This run uses the ASAP7 PDK with modified .lib files. The gates' delay, capacitance and power values were changed, so the results differ from those of the original ASAP7. The other PDK files (.lef, .gds, wire RC) are unchanged.

==> config.mk <==
export PLATFORM = asap7
export DESIGN_NAME = edge_event_arbiter
export DESIGN_NICKNAME = d
export VERILOG_FILES = /design/src/rtl/edge_event_arbiter_pkg.sv /design/src/rtl/edge_event_arbiter_rr_pick.sv /design/src/rtl/edge_event_arbiter.sv
export SDC_FILE = /design/constraint.sdc
export NUM_CORES = 1
export LEC_CHECK = 0
export ABC_AREA = 1
export BUFFER_PORTS_ARGS = -buffer_cell BUFx2_ASAP7_75t_R
export CAP_MARGIN = 15
export CORE_MARGIN = 1
export CORE_UTILIZATION = 35
export CORNER = TC
export CTS_BUF_LIST = BUFx2_ASAP7_75t_R BUFx4_ASAP7_75t_R BUFx8_ASAP7_75t_R
export DETAILED_ROUTE_END_ITERATION = 10
export GPL_TIMING_DRIVEN = 0
export SKIP_LAST_GASP = 1
export SLEW_MARGIN = 10
export SYNTH_ARGS = -nofsm -noshare
export SYNTH_HDL_FRONTEND = slang
export SYNTH_SLANG_ARGS = --single-unit
export TC_NLDM_LIB_FILES = /design/modified/asap7sc7p5t_AO_RVT_TT_nldm_211120.lib /design/modified/asap7sc7p5t_INVBUF_RVT_TT_nldm_220122.lib /design/modified/asap7sc7p5t_OA_RVT_TT_nldm_211120.lib /design/modified/asap7sc7p5t_SIMPLE_RVT_TT_nldm_211120.lib /design/modified/asap7sc7p5t_SEQ_RVT_TT_nldm_220123.lib
export TNS_END_PERCENT = 100
==> constraint.sdc <==
# times in ps, capacitances in fF
create_clock -name clk -period 300 [get_ports clk]
set_input_delay 60 -clock clk [delete_from_list [all_inputs] [get_ports clk]]
set_output_delay 60 -clock clk [all_outputs]
set_load 1 [all_outputs]
==> src/rtl/edge_event_arbiter_pkg.sv <==
// Shared constants and helpers for edge_event_arbiter.
// Holds the channel-count ceiling and the round-robin wrap increment.
package edge_event_arbiter_pkg;

  localparam int EEA_NMAX = 32;

  // Pointer increment that wraps from n-1 back to 0.
  function automatic int rr_next(input int p, input int n);
    return (p >= n - 1) ? 0 : p + 1;
  endfunction

endpackage

==> src/rtl/edge_event_arbiter_rr_pick.sv <==
// Combinational round-robin picker.
// Ports: req_i (N requests), ptr_i (start index); gnt_any_o, gnt_id_o.
module edge_event_arbiter_rr_pick #(
  parameter int N   = 4,
  parameter int IDW = $clog2(N)
) (
  input  logic [N-1:0]   req_i,
  input  logic [IDW-1:0] ptr_i,
  output logic           gnt_any_o,
  output logic [IDW-1:0] gnt_id_o
);

  int s;

  // Scan from farthest to nearest so the nearest request at or
  // above the pointer is the last (winning) assignment.
  always_comb begin
    gnt_any_o = 1'b0;
    gnt_id_o  = '0;
    s         = 0;
    for (int k = N - 1; k >= 0; k--) begin
      s = int'(ptr_i) + k;
      if (s >= N) s = s - N;
      if (req_i[s]) begin
        gnt_any_o = 1'b1;
        gnt_id_o  = IDW'(s);
      end
    end
  end

endmodule

==> src/rtl/edge_event_arbiter.sv <==
// Rising-edge event collector with round-robin output scheduling.
// Ports: clk, resetn, din, out_valid/out_ready/out_id, ovf, ovf_clr.
module edge_event_arbiter
  import edge_event_arbiter_pkg::*;
#(
  parameter int N   = 4,
  parameter int IDW = $clog2(N)
) (
  input  logic           clk,
  input  logic           resetn,
  input  logic [N-1:0]   din,
  output logic           out_valid,
  input  logic           out_ready,
  output logic [IDW-1:0] out_id,
  output logic [N-1:0]   ovf,
  input  logic [N-1:0]   ovf_clr
);

  logic [N-1:0]   hist_q;
  logic [N-1:0]   pend_q, pend_d;
  logic [N-1:0]   ovf_q, ovf_d;
  logic           valid_q, valid_d;
  logic [IDW-1:0] id_q, id_d;
  logic [IDW-1:0] ptr_q, ptr_d;

  logic [N-1:0]   rise;
  logic [N-1:0]   ld_vec;
  logic           free;
  logic           load;
  logic           gnt_any;
  logic [IDW-1:0] gnt_id;

  edge_event_arbiter_rr_pick #(
    .N   (N),
    .IDW (IDW)
  ) u_pick (
    .req_i     (pend_q),
    .ptr_i     (ptr_q),
    .gnt_any_o (gnt_any),
    .gnt_id_o  (gnt_id)
  );

  assign rise = din & ~hist_q;
  assign free = ~valid_q | out_ready;
  assign load = free & gnt_any;

  always_comb begin
    ld_vec = '0;
    if (load) ld_vec[gnt_id] = 1'b1;
  end

  // A rise on the channel being loaded re-arms it; a rise on a
  // channel already pending and not loaded is lost and flagged.
  always_comb begin
    pend_d = (pend_q & ~ld_vec) | rise;
    ovf_d  = (ovf_q & ~ovf_clr) | (rise & pend_q & ~ld_vec);
  end

  always_comb begin
    valid_d = valid_q;
    id_d    = id_q;
    ptr_d   = ptr_q;
    if (free) begin
      valid_d = gnt_any;
      if (gnt_any) begin
        id_d  = gnt_id;
        ptr_d = IDW'(rr_next(int'(gnt_id), N));
      end
    end
  end

  always_ff @(posedge clk or negedge resetn) begin
    if (!resetn) begin
      hist_q  <= '1;
      pend_q  <= '0;
      ovf_q   <= '0;
      valid_q <= 1'b0;
      id_q    <= '0;
      ptr_q   <= '0;
    end else begin
      hist_q  <= din;
      pend_q  <= pend_d;
      ovf_q   <= ovf_d;
      valid_q <= valid_d;
      id_q    <= id_d;
      ptr_q   <= ptr_d;
    end
  end

  assign out_valid = valid_q;
  assign out_id    = id_q;
  assign ovf       = ovf_q;

endmodule

==> asap7_excerpts/config.mk <==
# Some lines of asap7/config.mk
# The design's config.mk overrides what is set with ?=.
export DONT_USE_CELLS          = *x1p*_ASAP7* *xp*_ASAP7*
export DONT_USE_CELLS          += SDF* ICG*
export MIN_ROUTING_LAYER       ?= M2
export MIN_CLK_ROUTING_LAYER   ?= M4
export MAX_ROUTING_LAYER       ?= M7
==> asap7_excerpts/tech.lef <==
# Some lines of asap7/lef/asap7_tech_1x_201209.lef
LAYER M2
  TYPE ROUTING ;
  DIRECTION HORIZONTAL ;
  WIDTH 0.018 ;
  PITCH 0.045 0.036 ;
END M2
LAYER M3
  TYPE ROUTING ;
  DIRECTION VERTICAL ;
  PITCH 0.036 ;
  WIDTH 0.018 ;
END M3
LAYER M4
  TYPE ROUTING ;
  DIRECTION HORIZONTAL ;
  PITCH 0.048 ;
  WIDTH 0.024 ;
END M4
LAYER M5
  TYPE ROUTING ;
  DIRECTION VERTICAL ;
  PITCH 0.048 ;
  WIDTH 0.024 ;
END M5
LAYER M6
  TYPE ROUTING ;
  DIRECTION HORIZONTAL ;
  PITCH 0.064 ;
  WIDTH 0.032 ;
END M6
LAYER M7
  TYPE ROUTING ;
  DIRECTION VERTICAL ;
  PITCH 0.064 ;
  WIDTH 0.032 ;
  TYPE ROUTING ;
  DIRECTION VERTICAL ;
END M7
# Some lines of asap7/lef/asap7sc7p5t_28_R_1x_220121a.lef
SITE asap7sc7p5t
  CLASS CORE ;
  SIZE 0.054 BY 0.270 ;
END asap7sc7p5t
==> asap7_excerpts/setRC.tcl <==
# Some lines of asap7/setRC.tcl
# kohm/um and fF/um, for estimates until the routed wires are extracted.
set_layer_rc -layer M2 -resistance 4.62311E-02 -capacitance 1.84542E-01
set_layer_rc -layer M3 -resistance 3.63251E-02 -capacitance 1.53955E-01
set_layer_rc -layer M4 -resistance 2.03083E-02 -capacitance 1.89434E-01
set_layer_rc -layer M5 -resistance 1.93005E-02 -capacitance 1.71593E-01
set_layer_rc -layer M6 -resistance 1.18619E-02 -capacitance 1.76146E-01
set_layer_rc -layer M7 -resistance 1.25311E-02 -capacitance 1.47030E-01
set_wire_rc -signal -resistance 3.23151E-02 -capacitance 1.73323E-01
set_wire_rc -clock -resistance 5.13971E-02 -capacitance 1.44549E-01
==> asap7_excerpts/modified/cells.lib <==
/* modified .lib: these are not the original PDK's values */
/* Excerpt of the modified library that the flow read. Cells: for some kinds of gate, the type with
   the most instances after synthesis of the first run. Some cells of the worst setup path after
   layout of the first run are included. Delay tables are given for some arcs of that path, cut to
   the rows and columns near its slews and loads. Further tables are examples, with their first few
   index points only. Units and nominal conditions, the same in each file, are given once. Other
   cells, attributes and tables are omitted. */
/* /design/modified/asap7sc7p5t_AO_RVT_TT_nldm_211120.lib (modified) */
library (asap7sc7p5t_AO_RVT_TT_nldm_211120) {
  delay_model : table_lookup;
  capacitive_load_unit (1,ff);
  leakage_power_unit : "1pW";
  time_unit : "1ps";
  voltage_unit : "1V";
  nom_voltage : 0.7;
  lu_table_template (delay_template_7x7_x1) {
    variable_1 : input_net_transition;
    variable_2 : total_output_net_capacitance;
  }
  cell (AOI21x1_ASAP7_75t_R) {
    area : 0.11664;
    leakage_power () {
      value : 239.953;
    }
    pin (Y) {
      direction : output;
      function : "(!A1 * !B) + (!A2 * !B)";
      max_capacitance : 23.04;
      timing () {
        related_pin : "A1";
        timing_sense : negative_unate;
        timing_type : combinational;
        cell_fall (delay_template_7x7_x1) {
          index_1 ("10, 20, 40, 80");
          index_2 ("1.44, 2.88, 5.76");
          values ( \
            "8.87627, 12.0517, 18.3035", \
            "11.306, 14.6077, 20.7979", \
            "14.7304, 19.0429, 26.0142", \
            "19.1873, 24.8417, 34.2348" \
          );
        }
      }
    }
    pin (A1) {
      direction : input;
      capacitance : 1.16815;
    }
    pin (A2) {
      direction : input;
      capacitance : 1.01145;
    }
    pin (B) {
      direction : input;
      capacitance : 1.19109;
    }
  }
}
/* /design/modified/asap7sc7p5t_INVBUF_RVT_TT_nldm_220122.lib (modified) */
library (asap7sc7p5t_INVBUF_RVT_TT_nldm_211120) {
  lu_table_template (delay_template_7x7_x1) {
    variable_1 : input_net_transition;
    variable_2 : total_output_net_capacitance;
  }
  cell (BUFx6f_ASAP7_75t_R) {
    area : 0.1458;
    leakage_power () {
      value : 839.008;
    }
    pin (Y) {
      direction : output;
      function : "A";
      max_capacitance : 184.32;
      timing () {
        related_pin : "A";
        timing_sense : positive_unate;
        timing_type : combinational;
        cell_fall (delay_template_7x7_x1) {
          index_1 ("20, 40, 80, 160");
          index_2 ("5.76, 11.52");
          values ( \
            "26.2964, 30.5163", \
            "33.1546, 37.5211", \
            "42.6869, 47.2357", \
            "55.6149, 60.5885" \
          );
        }
      }
    }
    pin (A) {
      direction : input;
      capacitance : 1.56373;
    }
  }
  cell (INVx1_ASAP7_75t_R) {
    area : 0.04374;
    leakage_power () {
      value : 95.667;
    }
    pin (Y) {
      direction : output;
      function : "!A";
      max_capacitance : 46.08;
      timing () {
        related_pin : "A";
        timing_sense : negative_unate;
        timing_type : combinational;
        cell_rise (delay_template_7x7_x1) {
          index_1 ("10, 20, 40");
          index_2 ("1.44, 2.88");
          values ( \
            "9.17656, 13.6772", \
            "12.0622, 16.72", \
            "16.3519, 22.3065" \
          );
        }
      }
    }
    pin (A) {
      direction : input;
      capacitance : 0.874098;
    }
  }
}
/* /design/modified/asap7sc7p5t_OA_RVT_TT_nldm_211120.lib (modified) */
library (asap7sc7p5t_OA_RVT_TT_nldm_211120) {
  lu_table_template (delay_template_7x7_x1) {
    variable_1 : input_net_transition;
    variable_2 : total_output_net_capacitance;
  }
  power_lut_template (power_template_7x7_x1) {
    variable_1 : input_transition_time;
    variable_2 : total_output_net_capacitance;
  }
  cell (OAI21x1_ASAP7_75t_R) {
    area : 0.11664;
    leakage_power () {
      value : 317.993;
    }
    pin (Y) {
      direction : output;
      function : "(!A1 * !A2) + (!B)";
      max_capacitance : 46.08;
      timing () {
        related_pin : "A2";
        timing_sense : negative_unate;
        timing_type : combinational;
        cell_fall (delay_template_7x7_x1) {
          index_1 ("40, 80, 160");
          index_2 ("1.44, 2.88");
          values ( \
            "14.3955, 18.6792", \
            "18.4864, 23.8712", \
            "23.6311, 30.9782" \
          );
        }
      }
      internal_power () {
        related_pin : "B";
        when : "(!A1 * A2)";
        rise_power (power_template_7x7_x1) {
          index_1 ("5, 10, 20");
          index_2 ("0.72, 1.44, 2.88");
          values ( \
            "0.353617, 0.357415, 0.363517", \
            "0.343316, 0.350195, 0.352695", \
            "0.33884, 0.340851, 0.348781" \
          );
        }
      }
    }
    pin (A1) {
      direction : input;
      capacitance : 1.16802;
    }
    pin (A2) {
      direction : input;
      capacitance : 1.00012;
    }
    pin (B) {
      direction : input;
      capacitance : 1.31322;
    }
  }
}
/* /design/modified/asap7sc7p5t_SIMPLE_RVT_TT_nldm_211120.lib (modified) */
library (asap7sc7p5t_SIMPLE_RVT_TT_nldm_211120) {
  lu_table_template (delay_template_7x7_x1) {
    variable_1 : input_net_transition;
    variable_2 : total_output_net_capacitance;
  }
  power_lut_template (power_template_7x7_x1) {
    variable_1 : input_transition_time;
    variable_2 : total_output_net_capacitance;
  }
  cell (AND2x4_ASAP7_75t_R) {
    area : 0.1458;
    leakage_power () {
      value : 671.044;
    }
    pin (Y) {
      direction : output;
      function : "(A * B)";
      max_capacitance : 184.32;
      timing () {
        related_pin : "A";
        timing_sense : positive_unate;
        timing_type : combinational;
        cell_rise (delay_template_7x7_x1) {
          index_1 ("20, 40");
          index_2 ("2.88, 5.76");
          values ( \
            "21.4126, 24.8193", \
            "24.9593, 28.4732" \
          );
        }
      }
    }
    pin (A) {
      direction : input;
      capacitance : 1.30921;
    }
    pin (B) {
      direction : input;
      capacitance : 1.26261;
    }
  }
  cell (NAND2x1_ASAP7_75t_R) {
    area : 0.08748;
    leakage_power () {
      value : 134.116;
    }
    pin (Y) {
      direction : output;
      function : "(!A) + (!B)";
      max_capacitance : 46.08;
      timing () {
        related_pin : "A";
        timing_sense : negative_unate;
        timing_type : combinational;
        cell_rise (delay_template_7x7_x1) {
          index_1 ("10, 20");
          index_2 ("1.44, 2.88");
          values ( \
            "11.8201, 16.3146", \
            "14.6285, 19.1787" \
          );
        }
      }
      internal_power () {
        related_pin : "B";
        rise_power (power_template_7x7_x1) {
          index_1 ("5, 10, 20");
          index_2 ("0.72, 1.44, 2.88");
          values ( \
            "0.33156, 0.34475, 0.355432", \
            "0.318517, 0.32885, 0.340803", \
            "0.305613, 0.313475, 0.325386" \
          );
        }
      }
    }
    pin (A) {
      direction : input;
      capacitance : 1.04959;
    }
    pin (B) {
      direction : input;
      capacitance : 1.04975;
    }
  }
  cell (NOR2x1_ASAP7_75t_R) {
    area : 0.08748;
    leakage_power () {
      value : 155.919;
    }
    pin (Y) {
      direction : output;
      function : "(!A * !B)";
      max_capacitance : 46.08;
      timing () {
        related_pin : "A";
        timing_sense : negative_unate;
        timing_type : combinational;
        cell_rise (delay_template_7x7_x1) {
          index_1 ("5, 10, 20");
          index_2 ("0.72, 1.44");
          values ( \
            "13.3894, 17.437", \
            "15.5586, 19.6382", \
            "19.0027, 23.5422" \
          );
        }
      }
    }
    pin (A) {
      direction : input;
      capacitance : 0.991346;
    }
    pin (B) {
      direction : input;
      capacitance : 1.00701;
    }
  }
  cell (OR2x2_ASAP7_75t_R) {
    area : 0.08748;
    leakage_power () {
      value : 265.829;
    }
    pin (Y) {
      direction : output;
      function : "(A) + (B)";
      max_capacitance : 92.16;
      timing () {
        related_pin : "A";
        timing_sense : positive_unate;
        timing_type : combinational;
        cell_rise (delay_template_7x7_x1) {
          index_1 ("5, 10");
          index_2 ("1.44, 2.88");
          values ( \
            "13.8307, 16.3526", \
            "15.1494, 17.6833" \
          );
        }
      }
    }
    pin (A) {
      direction : input;
      capacitance : 0.547254;
    }
    pin (B) {
      direction : input;
      capacitance : 0.562425;
    }
  }
  cell (TIEHIx1_ASAP7_75t_R) {
    area : 0.04374;
    leakage_power () {
      value : 1.99041;
    }
    pin (H) {
      direction : output;
      function : "1";
    }
  }
}
/* /design/modified/asap7sc7p5t_SEQ_RVT_TT_nldm_220123.lib (modified) */
library (asap7sc7p5t_SEQ_RVT_TT_nldm_220123) {
  lu_table_template (delay_template_7x7) {
    variable_1 : input_net_transition;
    variable_2 : total_output_net_capacitance;
  }
  power_lut_template (passive_power_template_7x1) {
    variable_1 : input_transition_time;
  }
  cell (DFFASRHQNx1_ASAP7_75t_R) {
    area : 0.37908;
    leakage_power () {
      value : 409.748;
    }
    pin (QN) {
      direction : output;
      function : "IQN";
      max_capacitance : 46.08;
      timing () {
        related_pin : "CLK";
        timing_sense : non_unate;
        timing_type : rising_edge;
        cell_fall (delay_template_7x7) {
          index_1 ("10, 20, 40");
          index_2 ("1.44, 2.88, 5.76, 11.52");
          values ( \
            "83.2025, 95.8341, 114.501, 144.552", \
            "87.8715, 100.506, 119.175, 149.229", \
            "95.7458, 108.384, 127.059, 157.134" \
          );
        }
      }
    }
    pin (CLK) {
      direction : input;
      capacitance : 0.541592;
      internal_power () {
        when : "(!D * !RESETN * !SETN * !QN)";
        rise_power (passive_power_template_7x1) {
          index_1 ("5, 10");
          values ( \
            "0.504656, 0.499164" \
          );
        }
      }
    }
    pin (D) {
      direction : input;
      capacitance : 0.657164;
    }
    pin (RESETN) {
      direction : input;
      capacitance : 0.865554;
    }
    pin (SETN) {
      direction : input;
      capacitance : 1.26296;
    }
    ff (IQN,IQNN) {
      clear : "!SETN";
      clocked_on : "CLK";
      next_state : "!D";
      preset : "!RESETN";
    }
  }
}
Results with the modified .lib:
-- Use of the excerpt's cells after synthesis of the first run
- instances and area (library cell ; count ; area (um^2)):
    NAND2x1 ; 31 ; 2.712
    INVx1 ; 20 ; 0.875
    DFFASRHQNx1 ; 17 ; 6.444
    OAI21x1 ; 10 ; 1.166
    AOI21x1 ; 9 ; 1.050
    OR2x2 ; 9 ; 0.787
    BUFx6f ; 2 ; 0.292
    AND2x4 ; 1 ; 0.146
    NOR2x1 ; 1 ; 0.087
    TIEHIx1 ; 1 ; 0.044
    other types (7) ; 12 ; 1.458
    all cells ; 113 ; 15.061

-- Cell delays on the worst setup path of the routed design of the first run
Loads are pin plus wire capacitance. Wire resistance can move a delay away from a plain table lookup.
- path kind: register to register
- clock arrival at the launching flip-flop: 52.6 ps
- arc by arc (library cell ; arc ; transitions ; input wire delay (ps) ; input transition (ps) ; load (fF) ; arc delay (ps) ; arrival at the output (ps)):
    DFFASRHQNx1 ; CLK->QN ; rise->fall ; 0.0 ; 35.7 ; 3.13 ; 108.2 ; 160.8
    BUFx6f ; A->Y ; fall->fall ; 0.2 ; 55.8 ; 8.99 ; 39.1 ; 200.1
    NAND2x1 ; A->Y ; fall->rise ; 0.8 ; 19.4 ; 2.55 ; 17.9 ; 218.8
    AND2x4 ; A->Y ; rise->rise ; 0.2 ; 30.2 ; 3.62 ; 24.0 ; 243.0
    AOI21x1 ; B->Y ; rise->fall ; 0.2 ; 13.0 ; 4.28 ; 13.8 ; 257.1
    INVx1 ; A->Y ; fall->rise ; 0.3 ; 27.6 ; 2.45 ; 17.2 ; 274.6
    AOI21x1 ; A1->Y ; rise->fall ; 0.2 ; 22.3 ; 2.01 ; 13.0 ; 287.9
    OAI21x1 ; A1->Y ; fall->rise ; 0.1 ; 15.4 ; 4.62 ; 24.5 ; 312.4
    OAI21x1 ; A2->Y ; rise->fall ; 0.4 ; 41.7 ; 2.35 ; 17.1 ; 330.0
    OAI21x1 ; A2->Y ; fall->rise ; 0.4 ; 20.9 ; 0.85 ; 12.6 ; 343.0
- arrival: 343.1 ps
- data required time: 331.8 ps
- path slack: -11.3 ps

Results with the modified .lib:
==> results of run 1 <==
==> power breakdown <==
group / internal, µW / switching, µW
clock: 21.9 / 23.4
combinational: 174 / 186
sequential: 184 / 17.4
==> layout make-up <==
type / instances / area, µm² / share of cell area
clock buffer: 4 / 0.292 / 0.0152
timing repair buffer: 24 / 1.78 / 0.0927
tap: 46 / 1.34 / 0.0699
multi-input combinational: 73 / 7.41 / 0.386
inverter: 20 / 0.889 / 0.0464
sequential: 17 / 6.44 / 0.336
buffer: 2 / 0.292 / 0.0152
tie: 17 / 0.744 / 0.0388
==> per-layer routing <==
metal	wire length, µm	up-vias
M2	88	528
M1	-	419
M3	122	29
M4	11	15
M6	0	0
M7	0	-
M5	12	0
==> cell usage after synthesis <==
| cell | n |
|---|---|
| BUFx6f | 2 |
| AO22x1 | 1 |
| NAND2x2 | 1 |
| AOI21x1 | 9 |
| INVx1 | 20 |
| DFFASRHQNx1 | 17 |
| AOI22x1 | 1 |
| NAND2x1 | 31 |
| OR2x2 | 9 |
| OA21x2 | 5 |
| AND2x2 | 1 |
| TIEHIx1 | 1 |
| AOI211x1 | 2 |
| AND2x4 | 1 |
| OAI21x1 | 10 |
| AND3x1 | 1 |
| NOR2x1 | 1 |
==> stage by stage <==
stage | instances | hold slack, ps | TNS (ps) | setup WS (ps) | util
6_report | 203 | 10.0 | -57.1 | -11.3 | 0.477
5_1_grt | 203 | 5.37 | -219 | -26.7 | 0.477
4_1_cts | 203 | 8.81 | -64.1 | -12.8 | 0.477
3_5_place_dp | 192 | 66.2 | -48.1 | -12.6 | 0.456
3_3_place_gp | 192 | 66.2 | -46.7 | -14.2 | 0.456
2_1_floorplan | 129 | 22.9 | 0 | 0.00208 | -
==> what timing repair did <==
action                                 CTS  global route
setup endpoints to repair               10            12
endpoints found under the hold margin    8             0
setup buffers                            2             0
hold buffers                             5             0
==> sequential cells by signal, indices dropped and copies added, names as in the netlist <==
| signal | cells |
|---|---|
| pend_q | 4 |
| ptr_q | 2 |
| hist_q | 4 |
| out_id | 2 |
| ovf | 4 |
| out_valid | 1 |
==> tightest hold or removal path: stages <==
cell,delay [ps]
BUFx2,15
OR2x2,14
OAI21x1,6
==> final timing paths <==
| path | from | endpoint | cells after the start |
|---|---|---|---|
| max | ptr_q[0]$_DFFE_PN0P_ | ovf[1]$_DFF_PN0_ | 9 |
| min | ovf_clr[0] | ovf[0]$_DFF_PN0_ | 3 |
| max reg2reg | ptr_q[0]$_DFFE_PN0P_ | ovf[1]$_DFF_PN0_ | 9 |
| min reg2reg | hist_q[1]$_DFF_PN1_ | pend_q[1]$_DFF_PN0_ | 2 |
| max in group asynchronous | resetn | hist_q[3]$_DFF_PN1_ | 2 |
| min in group asynchronous | resetn | ovf[1]$_DFF_PN0_ | 2 |
==> kinds of logic (layout without fill, tap and decap cells) <==
kind of cell,count (synthesis),after routing,share of synthesized area
simple gates,45,45,0.269
flops,17,17,0.428
compound gates,28,28,0.223
buf+inv,22,50,0.0774
other cells,1,17,0.00290
==> reports/qor.csv, run 1 <==
metric;value;unit
outcome;complete, but fails checks;
failing checks;setup timing;
Die Span Y;8.56;µm
Synth Warn #;1;
Filler Cell Count;217;
Clock Sinks;17;
Peak VDD IR;0.00743;V
M2 usage;0.0851;
GP Congestion;0.495;
CP startpoint kind;register;
crit-path max cell delay;108;ps
clock tree buffer depth;2;
final setup fails;10;
clock buffer count from CTS;3;
critical-path cell list;BUFx6f -> NAND2x1 -> AND2x4 -> AOI21x1 -> INVx1 -> AOI21x1 -> OAI21x1 -> OAI21x1 -> OAI21x1;
Avg WL per Cell;1.15;µm
first-pass GRT wire length;409;µm
delay-heaviest family, CP;flip-flops;
Boundary Pins;18;
CP dominant cell by count;OAI21x1;
worst setup margin;-11.3;ps
Post-Synthesis Cells;113;
flop-to-flop setup slack;-11;ps
Die W;8.56;µm
Area Overhead vs Synth;27.4;%
Total Wirelength;234;µm
Inserted Diodes;0;
minimum clock period;311;ps
share of the synthesized area in the top cell type;0.428;
port buffer count;17;
Leak;0.0210;µW
vias;991;
Synth area leaders;DFFASRHQNx1 (43%), NAND2x1 (18%), OAI21x1 (7.7%), AOI21x1 (7.0%), INVx1 (5.8%);
Design Area, Final;19.2;µm²
total of max-cap violations;0;
CP Max Fanout;9;
Final Cycle Share;1.04;
f_max;3210;MHz
Clock Latency Late Sink;53;ps
final hold violation count;0;
Worst Hold Class;primary input to register;
RSZ-0062 raised after global routing;true;
synth unique cells;17;
vias in the first global route;968;
Slew Viols, Final;0;
largest net degree at the start of global routing;18;
Critical Path Sink Type;register;
pwr dens;31600;nW/µm²
GR peak layer;M3;
first drt pass iteration count;3;
clock root buffer;BUFx2;
Total GRT Usage;0.0427;
CTS HTree Levels;1;
Avg Cell Area, Syn;0.133;µm²
Crit Path Category;register to register;
most common cell after layout, fill and taps aside;NAND2x1;
Remaining Overflow, GRT;0;
1st-iter DRT viols;16;
Starting Density;0.374;
share of cells above drive strength 1;0.306;
# resized after CTS;0;
Clock Pin Slew Worst Setup and Hold Paths;37;ps
dpl cell area;18.4;µm²
Final nets;169;
die area;73.3;µm²
Residual DRC;0;
Clock Skew;4.98;ps
WP buf/inv;2;
post-DP HPWL;194;µm
worst path required time;332;ps
Row Count;23;
critical path arrival;343;ps
Via density;4.88;
Post-Syn Area;15.1;µm²
CTS tree;done;
grt M3 use;0.0863;
flops & latches, synth;17;
slew of the pin with the lowest slew margin;101;ps
Post-DRT Antenna Nets;0;
commonest non-fill, non-tap cells in the layout;NAND2x1 (31), BUFx2 (26), INVx1 (19);
Core ar.;40.2;µm²
M4 usage;0.0159;
sequential area share after synthesis;0.428;
Rel. slew slack;0.685;
area leader, netlist;DFFASRHQNx1;
Pwr Total;607;µW
slowest cell on the critical path;DFFASRHQNx1;
Note: power is estimated with default switching activity, not from simulation.
==> inputs of run 2 (changes only) <==
Settings changed: GPL_TIMING_DRIVEN 0 to not set, REMOVE_ABC_BUFFERS set to 1, SYNTH_HIERARCHICAL set to 1, SYNTH_MINIMUM_KEEP_SIZE set to 0.
Results with the modified .lib:
==> reports/qor.csv, run 2 <==
metric;value;unit;change
setup slack at placement;-24.6;ps;was -12.6 ps
Total GRT Usage;0.0467;;was 0.0427
hold_ws;10.6;ps;was 10.0 ps
Clock Skew;4.43;ps;was 4.98 ps
Clock Latency Late Sink;53;ps;about the same
total of max-cap violations;0;;unchanged
Via density;4.78;;was 4.88
Post-synth top cells;NAND2x1 (35), INVx1 (30), DFFASRHQNx1 (17);;was NAND2x1 (31), INVx1 (20), DFFASRHQNx1 (17)
Final nets;207;;was 169
commonest non-fill, non-tap cells in the layout;NAND2x1 (28), INVx1 (27), BUFx2 (26);;was NAND2x1 (31), BUFx2 (26), INVx1 (19)
port buffer count;17;;unchanged
asr flop ratio synth;1.00;;unchanged
setup TNS;-211;ps;was -57.1 ps
Total Wirelength;280;µm;was 234 µm
Inserted Diodes;0;;unchanged
Starting Density;0.364;;was 0.374
most common cell after layout, fill and taps aside;NAND2x1;;unchanged
clock root buffer;BUFx2;;unchanged
CP Max Fanout;5;;was 9
vias;1172;;was 991
first drt pass iteration count;2;;was 3
Post-DRT Antenna Nets;0;;unchanged
worst path required time;334;ps;was 332 ps
Peak VDD IR;0.00735;V;was 0.00743 V
Residual DRC;0;;unchanged
pwr dens;36700;nW/µm²;was 31600 nW/µm²
share of cells above drive strength 1;0.395;;was 0.306
1st-iter DRT viols;5;;was 16
RSZ-0062 raised after global routing;true;;unchanged
Synth Warn #;33;;was 1
area leader, netlist;DFFASRHQNx1;;unchanged
hold depth;3;;unchanged
Avg WL per Cell;1.14;µm;was 1.15 µm
first-pass GRT wire length;469;µm;was 409 µm
most common cell in the netlist;NAND2x1;;unchanged
area of the multi-input gates;8.68;µm²;was 7.41 µm²
Post-Synthesis Cells;134;;was 113
critical path arrival;362;ps;was 343 ps
share of the synthesized area in the top cell type;0.383;;was 0.428
Reg area;6.44;µm²;unchanged
Worst Hold Class;primary input to register;;unchanged
CP startpoint kind;register;;unchanged
minimum clock period;327;ps;was 311 ps
synth unique cells;21;;was 17
Remaining Overflow, GRT;0;;unchanged
CTS HTree Levels;1;;unchanged
GP Congestion;0.508;;was 0.495
largest net degree at the start of global routing;18;;unchanged
post-DP HPWL;226;µm;was 194 µm
Slew Viols, Final;0;;unchanged
Filler Cell Count;260;;was 217
f_max;3050;MHz;was 3210 MHz
flops & latches, synth;17;;unchanged
Synth area leaders;DFFASRHQNx1 (38%), NAND2x1 (18%), INVx1 (7.8%), AOI21x1 (6.9%), OAI21x1 (6.2%);;was DFFASRHQNx1 (43%), NAND2x1 (18%), OAI21x1 (7.7%), AOI21x1 (7.0%), INVx1 (5.8%)
Rel. slew slack;0.672;;was 0.685
failing checks;setup timing;;unchanged
Final Cycle Share;1.09;;was 1.04
Die Span Y;8.94;µm;was 8.56 µm
Avg Cell Area, Syn;0.126;µm²;was 0.133 µm²
Post-Syn Area;16.8;µm²;was 15.1 µm²
Core ar.;46.3;µm²;was 40.2 µm²
commonest register cell after synthesis;DFFASRHQNx1;;unchanged
final core utilization;0.493;;was 0.477
vias in the first global route;1137;;was 968
clock tree buffer depth;2;;unchanged
final setup fails;12;;was 10
Register-to-Register Path Depth;16;;was 9
sequential area share after synthesis;0.383;;was 0.428
Clock Pin Slew Worst Setup and Hold Paths;36;ps;was 37 ps
Area Overhead vs Synth;35.6;%;was 27.4%
slew of the pin with the lowest slew margin;105;ps;was 101 ps
Clock Sinks;17;;unchanged
CTS tree;done;;unchanged
worst setup margin;-27.3;ps;was -11.3 ps
Boundary Pins;18;;unchanged
die area;79.9;µm²;was 73.3 µm²
Crit Path Category;register to register;;unchanged
clock buffer count from CTS;3;;unchanged
Row Count;25;;was 23
outcome;complete, but fails checks;;unchanged
Leak;0.0272;µW;was 0.0210 µW
Die W;8.94;µm;was 8.56 µm
Critical Path Sink Type;register;;unchanged
final hold violation count;0;;unchanged
[run 2: final timing paths]
check	endpoint	start	slack, ps
worst max-delay path	ovf[2]$_DFF_PN0_	ptr_q[0]$_DFFE_PN0P_	-27
worst min-delay path	ovf[3]$_DFF_PN0_	ovf_clr[3]	11
worst max register to register	ovf[2]$_DFF_PN0_	ptr_q[0]$_DFFE_PN0P_	-27
worst min register to register	pend_q[3]$_DFF_PN0_	hist_q[3]$_DFF_PN1_	74
max in group asynchronous	hist_q[2]$_DFF_PN1_	resetn	208
min in group asynchronous	out_id[1]$_DFFE_PN0P_	resetn	18
[run 2: stage by stage]
step | total power [µW] | cell area [µm²] | std cells
after floorplan | 585 | 17.1 | 148
after detailed placement | 712 | 21.2 | 230
after global placement | 709 | 21.2 | 230
after global routing | 865 | 22.8 | 245
after CTS | 810 | 22.2 | 242
final | 837 | 22.8 | 245
[run 2: area by class of cell]
| type | count | share of cell area |
|---|---|---|
| tie | 17 | 0.0326 |
| inverter | 35 | 0.0754 |
| multi-input combinational | 79 | 0.380 |
| tap | 50 | 0.0639 |
| timing repair buffer | 43 | 0.153 |
| clock buffer | 4 | 0.0128 |
| sequential | 17 | 0.282 |
[run 2: worst max-delay path, stage by stage, from the launching register on]
cell and delay (ps):
DFFASRHQNx1 97, INVx1 22, BUFx6f 29, INVx6 11
NAND2x2 12, AOI21x1 11, AOI21x1 17, INVx1 11
AOI21x1 11, NAND2x1 11, NAND2x2 14, INVx2 11
NAND2x2 11, INVx2 9, NAND2x2 11, AOI21x1 12
INVx2 6
[run 2: routing by layer]
metal  wire [µm]  global-route usage
M2           107              0.0963
M3           145              0.0962
M4            14              0.0131
M5            13              0.0220
M6             0                   0
M7             0                   0
[run 2: timing repair]
item,4_1_cts,5_1_grt
hold buffers,3,2
hold endpoints to repair,3,2
resized for setup,4,7
cloned,1,0
setup buffers,4,1
endpoints found under the setup margin,11,12
pin swaps,4,12
[run 2: cells by family (layout without fill, tap and decap cells)]
kind of cell / count (synthesis) / count (layout) / share of synthesized area
AOI/OAI and AO/OA: 25 / 25 / 0.176
buffers and inverters: 37 / 82 / 0.124
DFF: 17 / 17 / 0.383
other: 1 / 17 / 0.00260
and+or+nand+nor: 54 / 54 / 0.315
[run 2: where the power goes]
group	total [µW]	internal, µW	leakage [µW]	switching (µW)
clock network	45.4	21.9	0.000559	23.5
registers	195	181	0.00436	14.1
logic	596	313	0.0223	283
==> inputs of run 3 (changes only) <==
Settings changed: ABC_AREA 1 to not set.
Results with the modified .lib:
==> reports/qor.csv, run 3 <==
metric;value;unit;change
Boundary Pins;18;;unchanged
critical-path cell list;INVx1 -> INVx2 -> OR3x1 -> OA211x2 -> AOI21x1 -> NOR2x1 -> OAI21x1 -> OA21x2;;was INVx1 -> BUFx6f -> INVx6 -> NAND2x2 -> AOI21x1 -> AOI21x1 -> INVx1 -> AOI21x1 -> NAND2x1 -> NAND2x2 -> INVx2 -> NAND2x2 -> INVx2 -> NAND2x2 -> AOI21x1 -> INVx2
clock root buffer;BUFx2;;unchanged
1st-iter DRT viols;18;;was 5
flop-to-flop setup slack;26;ps;was -27 ps
slowest cell on the critical path;DFFASRHQNx1;;unchanged
die area;59.2;µm²;was 79.9 µm²
most common cell after layout, fill and taps aside;BUFx2;;was NAND2x1
final hold violation count;0;;unchanged
Synth area leaders;DFFASRHQNx1 (57%), INVx1 (8.1%), AO21x1 (5.4%), OAI21x1 (5.1%), AO32x1 (4.1%);;was DFFASRHQNx1 (38%), NAND2x1 (18%), INVx1 (7.8%), AOI21x1 (6.9%), OAI21x1 (6.2%)
CP startpoint kind;register;;unchanged
critical path arrival;310;ps;was 362 ps
Peak VDD IR;0.0113;V;was 0.00735 V
Die W;7.70;µm;was 8.94 µm
slew of the pin with the lowest slew margin;102;ps;was 105 ps
Total GRT Usage;0.0438;;was 0.0467
Remaining Overflow, GRT;0;;unchanged
crit-path max cell delay;90;ps;was 97 ps
vias in the first global route;783;;was 1137
commonest register cell after synthesis;DFFASRHQNx1;;unchanged
synth unique cells;19;;was 21
total of max-cap violations;0;;unchanged
Inserted Diodes;0;;unchanged
asr flop ratio synth;1.00;;unchanged
Post-Syn Area;11.4;µm²;was 16.8 µm²
most common cell in the netlist;INVx1;;was NAND2x1
clock tree buffer depth;2;;unchanged
first-pass GRT wire length;327;µm;was 469 µm
GP Congestion;0.505;;was 0.508
Leak;0.0157;µW;was 0.0272 µW
area leader, netlist;DFFASRHQNx1;;unchanged
clock buffer count from CTS;3;;unchanged
hold_ws;7.28;ps;was 10.6 ps
Avg WL per Cell;1.15;µm;was 1.14 µm
Clock Skew;5.30;ps;was 4.43 ps
Synth Warn #;33;;unchanged
Post-Synthesis Cells;77;;was 134
Rel. slew slack;0.681;;was 0.672
dpl cell area;14.5;µm²;was 21.2 µm²
Critical Path Sink Type;register;;unchanged
Starting Density;0.371;;was 0.364
# resized after CTS;0;;was 4
Core ar.;30.6;µm²;was 46.3 µm²
Total Wirelength;184;µm;was 280 µm
Slew Viols, Final;0;;unchanged
sequential area share after synthesis;0.567;;was 0.383
final setup fails;0;;was 12
first drt pass iteration count;2;;unchanged
setup TNS;0;ps;was -211 ps
Filler Cell Count;188;;was 260
outcome;finished clean;;was complete, but fails checks
Final nets;132;;was 207
largest net degree at the start of global routing;18;;unchanged
post-DP HPWL;148;µm;was 226 µm
Final Cycle Share;0.913;;was 1.09
RSZ-0062 raised after global routing;false;;was true
Worst Hold Class;primary input to register;;unchanged
f_max;3650;MHz;was 3050 MHz
Crit Path Category;register to register;;unchanged
port buffer count;17;;unchanged
Design Area, Final;15.2;µm²;was 22.8 µm²
Clock Sinks;17;;unchanged
Via density;5.08;;was 4.78
CTS HTree Levels;1;;unchanged
share of cells above drive strength 1;0.317;;was 0.395
flops & latches, synth;17;;unchanged
Area Overhead vs Synth;33.6;%;was 35.6%
pwr dens;25900;nW/µm²;was 36700 nW/µm²
worst path required time;336;ps;was 334 ps
final core utilization;0.496;;was 0.493
Clock Latency Late Sink;55;ps;was 53 ps
share of the synthesized area in the top cell type;0.567;;was 0.383
CP Max Fanout;6;;was 5
Post-DRT Antenna Nets;0;;unchanged
vias;813;;was 1172
Clock Pin Slew Worst Setup and Hold Paths;40;ps;was 36 ps
minimum clock period;274;ps;was 327 ps
Residual DRC;0;;unchanged
Avg Cell Area, Syn;0.148;µm²;was 0.126 µm²
Row Count;20;;was 25
Post-synth top cells;INVx1 (21), DFFASRHQNx1 (17), AO21x1 (7);;was NAND2x1 (35), INVx1 (30), DFFASRHQNx1 (17)
CTS tree;done;;unchanged
Die Span Y;7.70;µm;was 8.94 µm
commonest non-fill, non-tap cells in the layout;BUFx2 (26), INVx1 (21), DFFASRHQNx1 (17), TIEHIx1 (17), AO21x1 (7);;was NAND2x1 (28), INVx1 (27), BUFx2 (26)
[run 3: layout make-up]
cell class	count	area [µm²]	share of cell area
tie	17	0.744	0.0490
tap	40	1.17	0.0768
inverter	22	0.977	0.0644
timing repair buffer	23	1.68	0.110
multi-input combinational	37	3.89	0.256
clock buffer	3	0.219	0.0144
clock inverter	1	0.0583	0.00384
sequential	17	6.44	0.425
[run 3: kinds of logic after synthesis]
logic type | count (synthesis) | share of synthesized area
DFF | 17 | 0.567
AOI/OAI and AO/OA | 25 | 0.248
buffers and inverters | 22 | 0.0860
other | 1 | 0.00385
and+or+nand+nor | 12 | 0.0950
[run 3: through the flow]
| stage | worst slack (ps) | cells | total power [µW] |
|---|---|---|---|
| after floorplan | 45.2 | 93 | 321 |
| after global placement | 36.4 | 150 | 352 |
| after detailed placement | 34.9 | 150 | 353 |
| after CTS | 26.4 | 160 | 395 |
| after global routing | 18.7 | 160 | 406 |
| final | 26.1 | 160 | 393 |
[run 3: final timing paths]
check                                       end  depth (start not counted)                  from
min reg2reg                    ovf[2]$_DFF_PN0_                          1      ovf[2]$_DFF_PN0_
max in group asynchronous   hist_q[2]$_DFF_PN1_                          2                resetn
max reg2reg                ptr_q[1]$_DFFE_PN0P_                          8  ptr_q[0]$_DFFE_PN0P_
min in group asynchronous      ovf[3]$_DFF_PN0_                          2                resetn
min                            ovf[1]$_DFF_PN0_                          3            ovf_clr[1]
max                        ptr_q[1]$_DFFE_PN0P_                          8  ptr_q[0]$_DFFE_PN0P_
[run 3: critical path, delay by kind of cell, from the launching register on]
kind	cells	cell delay, ps
compound gates	4	86
buf+inv	2	33
flops	1	90
simple gates	2	45
[run 3: timing repair]
action / in CTS / in global routing
setup buffers: 0 / 0
hold endpoints to repair: 18 / 0
hold buffers: 6 / 0
setup endpoints to repair: 0 / 0
[run 3: layer usage]
metal,track usage,wire (µm)
M7,0,0
M6,0,0
M5,0.0317,14
M4,0.0155,11
M3,0.0831,90
M2,0.0860,68
[run 3: report_power, final]
part / leakage [µW] / switching, µW / total (µW) / internal [µW]
registers: 0.00438 / 12.0 / 185 / 173
clock network: 0.000515 / 25.2 / 43.2 / 18.0
logic: 0.0108 / 82.8 / 165 / 82.0
total: 0.0157 / 120 / 393 / 273
